`config.mk`:
```
export PLATFORM = ihp-sg13g2
export DESIGN_NAME = wishbone_classic_arbiter_flat
export DESIGN_NICKNAME = d
export VERILOG_FILES = /design/src/rtl/wishbone_classic_arbiter_if.sv /design/src/rtl/wishbone_classic_arbiter.sv /design/src/flat_wrapper.sv
export SDC_FILE = /design/constraint.sdc
export NUM_CORES = 1
export LEC_CHECK = 0
export BUFFER_PORTS_ARGS = -buffer_cell sg13g2_buf_2
export CORE_AREA = 18 18 109 112
export DETAILED_ROUTE_END_ITERATION = 6
export DIE_AREA = 0 0 127 130
export PLACE_DENSITY = 0.95
export SYNTH_ARGS = -nofsm -noshare
export SYNTH_HDL_FRONTEND = slang
export SYNTH_SLANG_ARGS = --single-unit
```
`constraint.sdc`:
```
create_clock -name clk_i -period 1.7 [get_ports clk_i]
set_input_delay 0.255 -clock clk_i [delete_from_list [all_inputs] [get_ports clk_i]]
set_output_delay 0.255 -clock clk_i [all_outputs]
set_load 0.01 [all_outputs]
```
`src/rtl/wishbone_classic_arbiter_if.sv`:
```
// rtl/wishbone_classic_arbiter_if.sv - Bundle of controller-side and device-side Wishbone classic signals
//
// Parameters: N_CTRL controllers, AW address bits, DW data bits.
// Controller side: c_cyc_i/c_stb_i/c_we_i (N_CTRL), c_adr_i/c_dat_i/c_sel_i packed per controller,
//                  c_dat_o (broadcast), c_ack_o/c_err_o (N_CTRL).
// Device side:     d_cyc_o/d_stb_o/d_we_o/d_adr_o/d_dat_o/d_sel_o, d_dat_i/d_ack_i/d_err_i.
// Modport slave is the arbiter's view; modport master is the view of whoever drives the arbiter.
interface wishbone_classic_arbiter_if #(
    parameter int N_CTRL = 2,
    parameter int AW     = 32,
    parameter int DW     = 32
);
    logic [N_CTRL-1:0]        c_cyc_i;
    logic [N_CTRL-1:0]        c_stb_i;
    logic [N_CTRL-1:0]        c_we_i;
    logic [N_CTRL*AW-1:0]     c_adr_i;
    logic [N_CTRL*DW-1:0]     c_dat_i;
    logic [N_CTRL*DW/8-1:0]   c_sel_i;
    logic [DW-1:0]            c_dat_o;
    logic [N_CTRL-1:0]        c_ack_o;
    logic [N_CTRL-1:0]        c_err_o;

    logic                     d_cyc_o;
    logic                     d_stb_o;
    logic                     d_we_o;
    logic [AW-1:0]            d_adr_o;
    logic [DW-1:0]            d_dat_o;
    logic [DW/8-1:0]          d_sel_o;
    logic [DW-1:0]            d_dat_i;
    logic                     d_ack_i;
    logic                     d_err_i;

    modport slave (
        input  c_cyc_i, c_stb_i, c_we_i, c_adr_i, c_dat_i, c_sel_i,
        input  d_dat_i, d_ack_i, d_err_i,
        output c_dat_o, c_ack_o, c_err_o,
        output d_cyc_o, d_stb_o, d_we_o, d_adr_o, d_dat_o, d_sel_o
    );

    modport master (
        output c_cyc_i, c_stb_i, c_we_i, c_adr_i, c_dat_i, c_sel_i,
        output d_dat_i, d_ack_i, d_err_i,
        input  c_dat_o, c_ack_o, c_err_o,
        input  d_cyc_o, d_stb_o, d_we_o, d_adr_o, d_dat_o, d_sel_o
    );
endinterface

```
`src/rtl/wishbone_classic_arbiter.sv`:
```
// rtl/wishbone_classic_arbiter.sv - Round-robin arbiter sharing one Wishbone classic device among N_CTRL controllers
//
// Ports: clk_i (rising edge), rst_ni (synchronous, active-low), bus (wishbone_classic_arbiter_if.slave).
// Parameters: N_CTRL (2..8), AW, DW (multiple of 8), TIMEOUT_CYCLES.
// Optional feature: define WB_ARB_TIMEOUT_EN to add a watchdog that errors a stalled owner
// after TIMEOUT_CYCLES unacknowledged strobe cycles; without it the arbiter waits indefinitely.
module wishbone_classic_arbiter #(
    parameter int N_CTRL         = 2,
    parameter int AW             = 32,
    parameter int DW             = 32,
    parameter int TIMEOUT_CYCLES = 16
) (
    input  logic                        clk_i,
    input  logic                        rst_ni,
    wishbone_classic_arbiter_if.slave   bus
);
    localparam int IW = $clog2(N_CTRL);
    localparam int SW = DW / 8;

    if (N_CTRL < 2 || N_CTRL > 8 || (DW % 8) != 0 || TIMEOUT_CYCLES < 1) begin : g_bad_param
        $error("wishbone_classic_arbiter: illegal parameter value");
    end

    typedef enum logic {IDLE, OWNED} state_t;

    state_t          state;
    logic [IW-1:0]   owner;
    logic [IW-1:0]   last;
    logic [IW-1:0]   pick;
    logic [IW-1:0]   cand;
    logic            found;
    logic            owned;
    logic            tmo_hit;

    logic [AW-1:0]   adr_a [N_CTRL];
    logic [DW-1:0]   dat_a [N_CTRL];
    logic [SW-1:0]   sel_a [N_CTRL];

    assign owned = (state == OWNED);

    // Round-robin search starting just after the last granted controller; the
    // final candidate is 'last' itself, so a lone requester wins again.
    always_comb begin
        pick  = last;
        cand  = '0;
        found = 1'b0;
        for (int i = 1; i <= N_CTRL; i++) begin
            cand = IW'((int'(last) + i) % N_CTRL);
            if (!found && bus.c_cyc_i[cand]) begin
                pick  = cand;
                found = 1'b1;
            end
        end
    end

`ifdef WB_ARB_TIMEOUT_EN
    localparam int TW = $clog2(TIMEOUT_CYCLES + 1);
    logic [TW-1:0] tmo_cnt;
    assign tmo_hit = owned && (tmo_cnt == TW'(TIMEOUT_CYCLES));
`else
    assign tmo_hit = 1'b0;
`endif

    always_ff @(posedge clk_i) begin
        if (!rst_ni) begin
            state <= IDLE;
            owner <= '0;
            last  <= IW'(N_CTRL - 1);
`ifdef WB_ARB_TIMEOUT_EN
            tmo_cnt <= '0;
`endif
        end else begin
            case (state)
                IDLE: begin
                    if (|bus.c_cyc_i) begin
                        state <= OWNED;
                        owner <= pick;
                    end
                end
                OWNED: begin
                    if (!bus.c_cyc_i[owner]) begin
                        state <= IDLE;
                        last  <= owner;
                    end
                end
                default: state <= IDLE;
            endcase
`ifdef WB_ARB_TIMEOUT_EN
            // The forced-low strobe on the timeout cycle makes the counter clear itself.
            if (bus.d_stb_o && !bus.d_ack_i && !bus.d_err_i)
                tmo_cnt <= tmo_cnt + 1'b1;
            else
                tmo_cnt <= '0;
`endif
        end
    end

    for (genvar k = 0; k < N_CTRL; k++) begin : g_ctrl
        assign adr_a[k] = bus.c_adr_i[k*AW +: AW];
        assign dat_a[k] = bus.c_dat_i[k*DW +: DW];
        assign sel_a[k] = bus.c_sel_i[k*SW +: SW];
        assign bus.c_ack_o[k] = owned && (owner == IW'(k)) && bus.d_ack_i;
        assign bus.c_err_o[k] = owned && (owner == IW'(k)) && (bus.d_err_i || tmo_hit);
    end

    assign bus.d_cyc_o = owned && bus.c_cyc_i[owner];
    assign bus.d_stb_o = owned && bus.c_stb_i[owner] && !tmo_hit;
    assign bus.d_we_o  = owned && bus.c_we_i[owner];
    assign bus.d_adr_o = owned ? adr_a[owner] : '0;
    assign bus.d_dat_o = owned ? dat_a[owner] : '0;
    assign bus.d_sel_o = owned ? sel_a[owner] : '0;
    assign bus.c_dat_o = bus.d_dat_i;

endmodule

```
`src/flat_wrapper.sv`:
```
// flat-port wrapper written by rule: the top's interface ports become plain ports
module wishbone_classic_arbiter_flat 
#(
    parameter int N_CTRL         = 2,
    parameter int AW             = 32,
    parameter int DW             = 32,
    parameter int TIMEOUT_CYCLES = 16
)
  (clk_i, rst_ni, bus_c_cyc_i, bus_c_stb_i, bus_c_we_i, bus_c_adr_i, bus_c_dat_i, bus_c_sel_i, bus_d_dat_i, bus_d_ack_i, bus_d_err_i, bus_c_dat_o, bus_c_ack_o, bus_c_err_o, bus_d_cyc_o, bus_d_stb_o, bus_d_we_o, bus_d_adr_o, bus_d_dat_o, bus_d_sel_o);
  wishbone_classic_arbiter_if #(.N_CTRL(N_CTRL), .AW(AW), .DW(DW)) bus_i ();
  input  logic clk_i;
  input  logic rst_ni;
  input wire logic [$bits(bus_i.c_cyc_i)-1:0] bus_c_cyc_i;
  input wire logic [$bits(bus_i.c_stb_i)-1:0] bus_c_stb_i;
  input wire logic [$bits(bus_i.c_we_i)-1:0] bus_c_we_i;
  input wire logic [$bits(bus_i.c_adr_i)-1:0] bus_c_adr_i;
  input wire logic [$bits(bus_i.c_dat_i)-1:0] bus_c_dat_i;
  input wire logic [$bits(bus_i.c_sel_i)-1:0] bus_c_sel_i;
  input wire logic [$bits(bus_i.d_dat_i)-1:0] bus_d_dat_i;
  input wire logic [$bits(bus_i.d_ack_i)-1:0] bus_d_ack_i;
  input wire logic [$bits(bus_i.d_err_i)-1:0] bus_d_err_i;
  output wire logic [$bits(bus_i.c_dat_o)-1:0] bus_c_dat_o;
  output wire logic [$bits(bus_i.c_ack_o)-1:0] bus_c_ack_o;
  output wire logic [$bits(bus_i.c_err_o)-1:0] bus_c_err_o;
  output wire logic [$bits(bus_i.d_cyc_o)-1:0] bus_d_cyc_o;
  output wire logic [$bits(bus_i.d_stb_o)-1:0] bus_d_stb_o;
  output wire logic [$bits(bus_i.d_we_o)-1:0] bus_d_we_o;
  output wire logic [$bits(bus_i.d_adr_o)-1:0] bus_d_adr_o;
  output wire logic [$bits(bus_i.d_dat_o)-1:0] bus_d_dat_o;
  output wire logic [$bits(bus_i.d_sel_o)-1:0] bus_d_sel_o;
  assign bus_i.c_cyc_i = bus_c_cyc_i;
  assign bus_i.c_stb_i = bus_c_stb_i;
  assign bus_i.c_we_i = bus_c_we_i;
  assign bus_i.c_adr_i = bus_c_adr_i;
  assign bus_i.c_dat_i = bus_c_dat_i;
  assign bus_i.c_sel_i = bus_c_sel_i;
  assign bus_i.d_dat_i = bus_d_dat_i;
  assign bus_i.d_ack_i = bus_d_ack_i;
  assign bus_i.d_err_i = bus_d_err_i;
  assign bus_c_dat_o = bus_i.c_dat_o;
  assign bus_c_ack_o = bus_i.c_ack_o;
  assign bus_c_err_o = bus_i.c_err_o;
  assign bus_d_cyc_o = bus_i.d_cyc_o;
  assign bus_d_stb_o = bus_i.d_stb_o;
  assign bus_d_we_o = bus_i.d_we_o;
  assign bus_d_adr_o = bus_i.d_adr_o;
  assign bus_d_dat_o = bus_i.d_dat_o;
  assign bus_d_sel_o = bus_i.d_sel_o;
  wishbone_classic_arbiter #(.N_CTRL(N_CTRL), .AW(AW), .DW(DW), .TIMEOUT_CYCLES(TIMEOUT_CYCLES)) u_core (.clk_i(clk_i), .rst_ni(rst_ni), .bus(bus_i));
endmodule
```
=== Word level (Yosys, flattened, before mapping) ===
Index checks and enable logic that the tools add are counted.
Widths: inputs -> output; s select.

* Word-level logic and storage cells: 55
* Flip-flop bits (word level): 3
* Bits of input ports: 178
* Output and inout bits: 107

* Reductions and logical operators: 14
* Muxes and demuxes: 28
* $add $sub $neg: 2
* Order comparisons: 4
* Bitwise gates (word level): 4

{| class="wikitable"
|+ Operator list
! operator !! count
|-
| $mux 32 || 8
|-
| $mux 4 || 4
|-
| $mux 1 || 15
|-
| $logic_and 1x1->1 || 10
|-
| $lt 1x2->1 const B || 3
|-
| $reduce_and 2->1 || 2
|-
| $not 1->1 || 3
|-
| $add 1x1->1 const B || 2
|-
| $ge 2x2->1 const B || 1
|-
| $not 1->2 || 1
|-
| $pmux 1 s2 || 1
|-
| $reduce_or 2->1 || 1
|-
| $logic_not 1->1 || 1
|}

=== Longest topological paths before layout ===
Gate-level depths: netlist of run 1.

* Word-level depth: 7
* Depth in mapped cells: 4
* Depth with buffers taken out: 3

=== Worst setup path before layout of run 1 ===
Ideal clock, no wire load.

* Kind: reg-to-output
* From: register u_core.owner
* To: output port bus_d_cyc_o
* Path slack: 0.844 ns
* Data required time: 1.445 ns
* Cell stages (with the launch flop): 4
* Buffers on the path: 1
* Data arrival time: 0.601 ns
* Cell sequence: dfrbpq_1 buf_16 mux2_1 and2_1

* Word-level cells in the longest chain between the ends: 3

{| class="wikitable"
|+ Ends and longest elaborated chain
! element !! line !! RTL
|-
| start, declared || wishbone_classic_arbiter.sv:27 || <nowiki>logic [IW-1:0] owner;</nowiki>
|-
| start signal, assigned || wishbone_classic_arbiter.sv:77 || <nowiki>owner <= pick;</nowiki>
|-
| $mux 1 (not written as such) (2 in a row) || wishbone_classic_arbiter.sv:106 || <nowiki>assign bus.d_cyc_o = owned && bus.c_cyc_i[owner];</nowiki>
|-
| $logic_and 1x1->1 || wishbone_classic_arbiter.sv:106 ||
|-
| end, declared || flat_wrapper.sv:25 || <nowiki>output wire logic [$bits(bus_i.d_cyc_o)-1:0] bus_d_cyc_o;</nowiki>
|}

No other way between the ends. The select of a mux whose other input is x is not followed.

=== Worst setup path in the final report of run 1 ===
* From: register u_core.owner
* To: output port bus_d_dat_o[5]

* Word-level cells in the longest chain between the ends: 5

{| class="wikitable"
|+ Ends and longest elaborated chain
! element !! line !! RTL
|-
| $not 1->2 (not written as such) || wishbone_classic_arbiter.sv:110 || <nowiki>assign bus.d_dat_o = owned ? dat_a[owner] : '0;</nowiki>
|-
| $mux 32 (not written as such) (3 in a row) || wishbone_classic_arbiter.sv:110 ||
|-
| $mux 32 || wishbone_classic_arbiter.sv:110 ||
|-
| end, declared || flat_wrapper.sv:29 || <nowiki>output wire logic [$bits(bus_i.d_dat_o)-1:0] bus_d_dat_o;</nowiki>
|}

No other way between the ends. The select of a mux whose other input is x is not followed.

==> flow_summary.yaml, run 1 <==
synth:
  yosysUniqueCellTypes: 20
  yosys_warnings: 1
  netlist_top_cells_area: "nand2b_1 (24%), a21oi_1 (23%), nand2_1 (19%), buf_1 (10%), buf_4 (5.9%)"
  syn_area_um2: 2710
  syn_avg_cell_area_um2: 9.37
  synth_cells: 289
  synth_top_area_share_pct: 23.8
  yosys.area.top_type: "nand2b_1"
  seq_area_frac_synth_pct: 5.43
  ys_ff_latch: 3
sta:
  worst_slew_pin_slew_ns: 0.171
  tns_ns: 0
  setup-violations-final: 0
  fmax_mhz: 744
  fanout_violations: 0
  hold_viol: 0
  fin_crit_ns: 1.34
  rsz0062_at_grt: "no"
  final.setup_skew_ns: 0.00453
  slew_headroom_pct: 93.2
  finalCritPeriodShare_pct: 79.1
  drv_slew: 0
global_routing:
  grt_pass1_vias: 2357
  grt-ovfl-total: 0
  groute.usage.overall_pct: 9.20
  grt_max_degree: 9
  grt_pass1_wl_um: 17200
  antenna_found_initial: 0
detailed_routing:
  wl_metal4_um: 136
  num_vias: 2449
  viasPerCell: 4.90
  totalWireLength_um: 12000
  routed.top_layer: "Metal4"
  drc: 0
  wl_metal2_um: 6960
  ant_nets: 0
  wl_per_cell_um: 24.1
  drtIter0Drc: 151
  dr.pass1.iters: 4
  routed-wl-metal3_um: 4940
pwr:
  irDropWorstVdd_uv: 2950
  p_per_area_nw_per_um2: 138
  finalPower_mw: 0.622
  p_leak_nw: 263
floorplanning:
  die_w_um: 127
  row_count: 24
  start_util_pct: 32.9
  fp.dieH_um: 130
  io_pins: 285
  core_area_um2: 8230
  num_tap_cells: 0
  die-area_um2: 16500
clocking:
  clockRootBuffer: "buf_4"
  clockBufferDepth: 2
  cts_max_level: 1
  cts_tree: "done"
  cts_hold_buffers: 0
  postCtsSetupBuffers: 0
  cts_resized: 0
  cts.sinks: 3
  path_clk_slew_ns: 0.03
  insertion_delay_ns: 0.15
  cts_made_buffers: 3
worst_setup_path:
  end_kind: "output port"
  critical_path_class: "reg -> out"
  required_ns: 1.44
  crit_arrival_ns: 1.09
  crit_fanout: 7
  start_kind: "register"
final_layout:
  syn_to_final_growth_pct: 65.8
  fill_cells: 516
  diodes: 0
  final_common_cell: "buf_2"
  seqCellArea_um2: 147
  fin_nets: 679
  final_cell_mix: "buf_2 (220), nand2_1 (72), nand2b_1 (71)"
  multiInputGateArea_um2: 1980
  drive_gt1_share_pct: 45.4
run_status:
  outcome: "complete, no violations"
place:
  routabilityCongestion: 0.601
  port_buffers: 220
  dp_hpwl_um: 10900
hold_path:
  hold_class: "in -> reg"
job:
  cap_violations: 0
==> worst max-delay path: stages, from the launching register on <==
cell and delay, ns:
dfrbpq_1 0.24, buf_1 0.14, buf_1 0.13, buf_1 0.15
nand2_1 0.08, a21oi_1 0.09, buf_2 0.11
==> where the power goes <==
group	switching (mW)	internal, mW	total [mW]
logic	0.199	0.227	0.426
registers	0.00462	0.0986	0.103
clock network	0.0267	0.0658	0.0927
==> kinds of logic after synthesis <==
logic type	count (synthesis)	synth area share, %
compound gates	73	24.5
buf+inv	56	21.4
flops	3	5.43
mux	1	0.670
other cells	1	0.268
simple gates	155	47.8
==> flip-flops by register name (all words and copies together), names as in the netlist <==
signal / count
u_core.last: 1
u_core.owned: 1
u_core.owner: 1
==> worst paths after layout <==
kind / startpoint / endpoint / slack, ns / depth (start not counted)
max reg2reg: u_core.owner / u_core.owned / 0.75 / 5
min reg2reg: u_core.last / u_core.last / 0.38 / 2
max: u_core.owner / bus_d_dat_o[5] / 0.36 / 6
min: rst_ni / u_core.last / 0.28 / 2
==> final cells by class <==
type,count,area share (%)
clock buffer,3,0.970
clock inverter,1,0.121
inverter,1,0.242
multi-input combinational,229,44.0
sequential,3,3.27
tie,3,0.485
timing repair buffer,260,50.9
==> per-stage QoR <==
stage	utilization (%)	cells	hold slack [ns]	setup slack, ns	instance area, µm²
after floorplan	-	291	0.314	0.844	2720
after global placement	54.0	496	0.331	0.620	4440
after detailed placement	54.0	496	0.369	0.532	4440
after CTS	54.6	500	0.272	0.353	4490
after global routing	54.6	500	0.274	0.253	4490
final	54.6	500	0.276	0.356	4490
==> per-layer routing <==
metal	GRT usage (%)	vias to the layer above
Metal1	-	1316
Metal3	13.5	44
Metal2	24.4	1089
Metal5	0	-
Metal4	0.0557	0
==> synth_stat cells <==
library cell / n
buf_4: 11
and3_1: 2
buf_8: 3
a22oi_1: 1
mux2_1: 1
nor2b_1: 2
nor2_2: 3
buf_16: 1
dfrbpq_1: 3
tiehi: 1
buf_2: 1
a21oi_1: 70
inv_4: 1
buf_1: 39
and2_1: 3
nand3b_1: 1
nand2b_1: 71
nand4_1: 1
nand2_1: 72
o21ai_1: 2
Power figures use the tool's default switching activity.
==> inputs of run 2 (changes only) <==
--- a/config.mk
+++ b/config.mk
@@ -6,10 +6,10 @@
 export NUM_CORES = 1
 export LEC_CHECK = 0
 export BUFFER_PORTS_ARGS = -buffer_cell sg13g2_buf_2
-export CORE_AREA = 18 18 109 112
+export CORE_AREA = 18 18 112 115
 export DETAILED_ROUTE_END_ITERATION = 6
-export DIE_AREA = 0 0 127 130
-export PLACE_DENSITY = 0.95
+export DIE_AREA = 0 0 130 133
+export PLACE_DENSITY = 0.92
 export SYNTH_ARGS = -nofsm -noshare
 export SYNTH_HDL_FRONTEND = slang
 export SYNTH_SLANG_ARGS = --single-unit
==> constraint.sdc (replaced) <==
create_clock -name clk_i -period 1.4 [get_ports clk_i]
set_input_delay 0.21 -clock clk_i [delete_from_list [all_inputs] [get_ports clk_i]]
set_output_delay 0.21 -clock clk_i [all_outputs]
set_load 0.01 [all_outputs]
==> flow_summary.yaml, run 2 (synthesis gave the netlist of run 1 again) <==
final_layout:
  final_cell_count_no_fill: 501
  fin_area_um2: 4540
  fin_nets: 680
  postLayoutCoreUtil_pct: 51.4
  final_cell_mix: "buf_2 (223), nand2_1 (72), nand2b_1 (71)"
  final_common_cell: "buf_2"
  diodes: 0
  drive_gt1_share_pct: 46.5
  syn_to_final_growth_pct: 67.7
floorplanning:
  start_util_pct: 30.6
  io_pins: 285
  num_tap_cells: 0
  fp.dieH_um: 133
  die_w_um: 130
  die-area_um2: 17300
  core_area_um2: 8850
  row_count: 25
hold_path:
  hold_depth: 2
  min_to: "u_core.last"
  hold_class: "in -> reg"
  worstHoldStart: "rst_ni"
clocking:
  cts_resized: 0
  cts_hold_buffers: 0
  postCtsSetupBuffers: 0
  cts_max_level: 1
  path_clk_slew_ns: 0.03
  cts_made_buffers: 3
  clockRootBuffer: "buf_4"
  cts_tree: "done"
  insertion_delay_ns: 0.15
  cts.sinks: 3
  clockBufferDepth: 2
place:
  port_buffers: 220
  dp_cells: 497
  place_area_um2: 4490
  routabilityCongestion: 0.614
  dp_hpwl_um: 11200
global_routing:
  antenna_found_initial: 0
  grt_max_degree: 9
  grt-ovfl-total: 0
  grt_pass1_vias: 2355
  groute.usage.overall_pct: 8.87
  grt_pass1_wl_um: 17300
detailed_routing:
  num_vias: 2488
  totalWireLength_um: 12300
  viasPerCell: 4.97
  drc: 0
  dr.pass1.iters: 4
  drtIter0Drc: 145
  ant_nets: 0
  wl_per_cell_um: 24.6
sta:
  worst_slew_pin_slew_ns: 0.160
  fmax_mhz: 803
  fanout_violations: 0
  hold_viol: 0
  slew_headroom_pct: 93.6
  fin_crit_ns: 1.25
  final.setup_skew_ns: 0.00351
  tns_ns: 0
  drv_slew: 0
  setup-violations-final: 0
  rsz0062_at_grt: "no"
  finalCritPeriodShare_pct: 88.9
worst_setup_path:
  start_kind: "register"
  critical_path_class: "reg -> out"
  r2r_cells: 5
  ff2ff_setup_slack_ns: 0.58
  end_kind: "output port"
  crit_arrival_ns: 1.04
  required_ns: 1.19
  r2r_end: "u_core.owned"
  crit_fanout: 8
  r2r_start: "u_core.owner"
run_status:
  outcome: "complete, no violations"
pwr:
  p_leak_nw: 296
  finalPower_mw: 0.763
  p_per_area_nw_per_um2: 168
  irDropWorstVdd_uv: 1700
job:
  cap_violations: 0
==> run 2: cell types whose count changed in the layout (fill, tap and decap cells not counted) <==
cell	previous run	this run
buf_1	40	35
buf_2	220	223
buf_8	0	2
buf_4	3	4
==> run 2: area by class of cell <==
class                   count  area [µm²]
fillers                   584        4300
repair buffers            261        2340
multi-input cells         229        1980
flip-flops and latches      3         147
clock buffers               3        43.5
tie cells                   3        21.8
inverters                   1        10.9
clock inverters             1        5.44
==> run 2: routing by layer <==
layer / vias to the layer above / part of all wire (%) / global-route usage, % / wire, µm
Metal5: - / 0 / 0 / 0
Metal4: 0 / 2.5 / 0.167 / 305
Metal3: 57 / 37 / 11.8 / 4570
Metal2: 1110 / 60 / 25.6 / 7450
Metal1: 1321 / - / - / -
==> run 2: worst max path at each step <==
stage                             from               to  slack [ns]  depth (start not counted)
after detailed placement  u_core.owner  bus_d_dat_o[30]        0.31                          6
final                     u_core.owner   bus_d_adr_o[0]        0.15                          6
after CTS                 u_core.owner  bus_d_dat_o[30]        0.14                          6
after global placement    u_core.owner  bus_d_dat_o[27]        0.35                          6
after floorplan           u_core.owner      bus_d_cyc_o        0.59                          3
after global routing      u_core.owner   bus_d_dat_o[7]        0.05                          6
==> run 2: metrics by stage <==
| step | setup slack (ns) | hold WS [ns] |
|---|---|---|
| global placement | 0.353 | 0.332 |
| detailed placement | 0.314 | 0.356 |
| global route | 0.0508 | 0.228 |
| floorplan | 0.589 | 0.292 |
| finish | 0.155 | 0.221 |
| CTS | 0.142 | 0.222 |
==> run 2: power by group <==
part | switching [mW] | total [mW] | internal [mW]
clock network | 0.0308 | 0.111 | 0.0798
registers | 0.00511 | 0.125 | 0.120
logic | 0.243 | 0.527 | 0.284
total | 0.279 | 0.763 | 0.484
==> run 2: worst max-delay path, cell delays in order (launching register included) <==
cell	delay, ns
dfrbpq_1	0.21
buf_8	0.10
buf_1	0.14
buf_1	0.17
nand2b_1	0.11
a21oi_1	0.06
buf_2	0.09
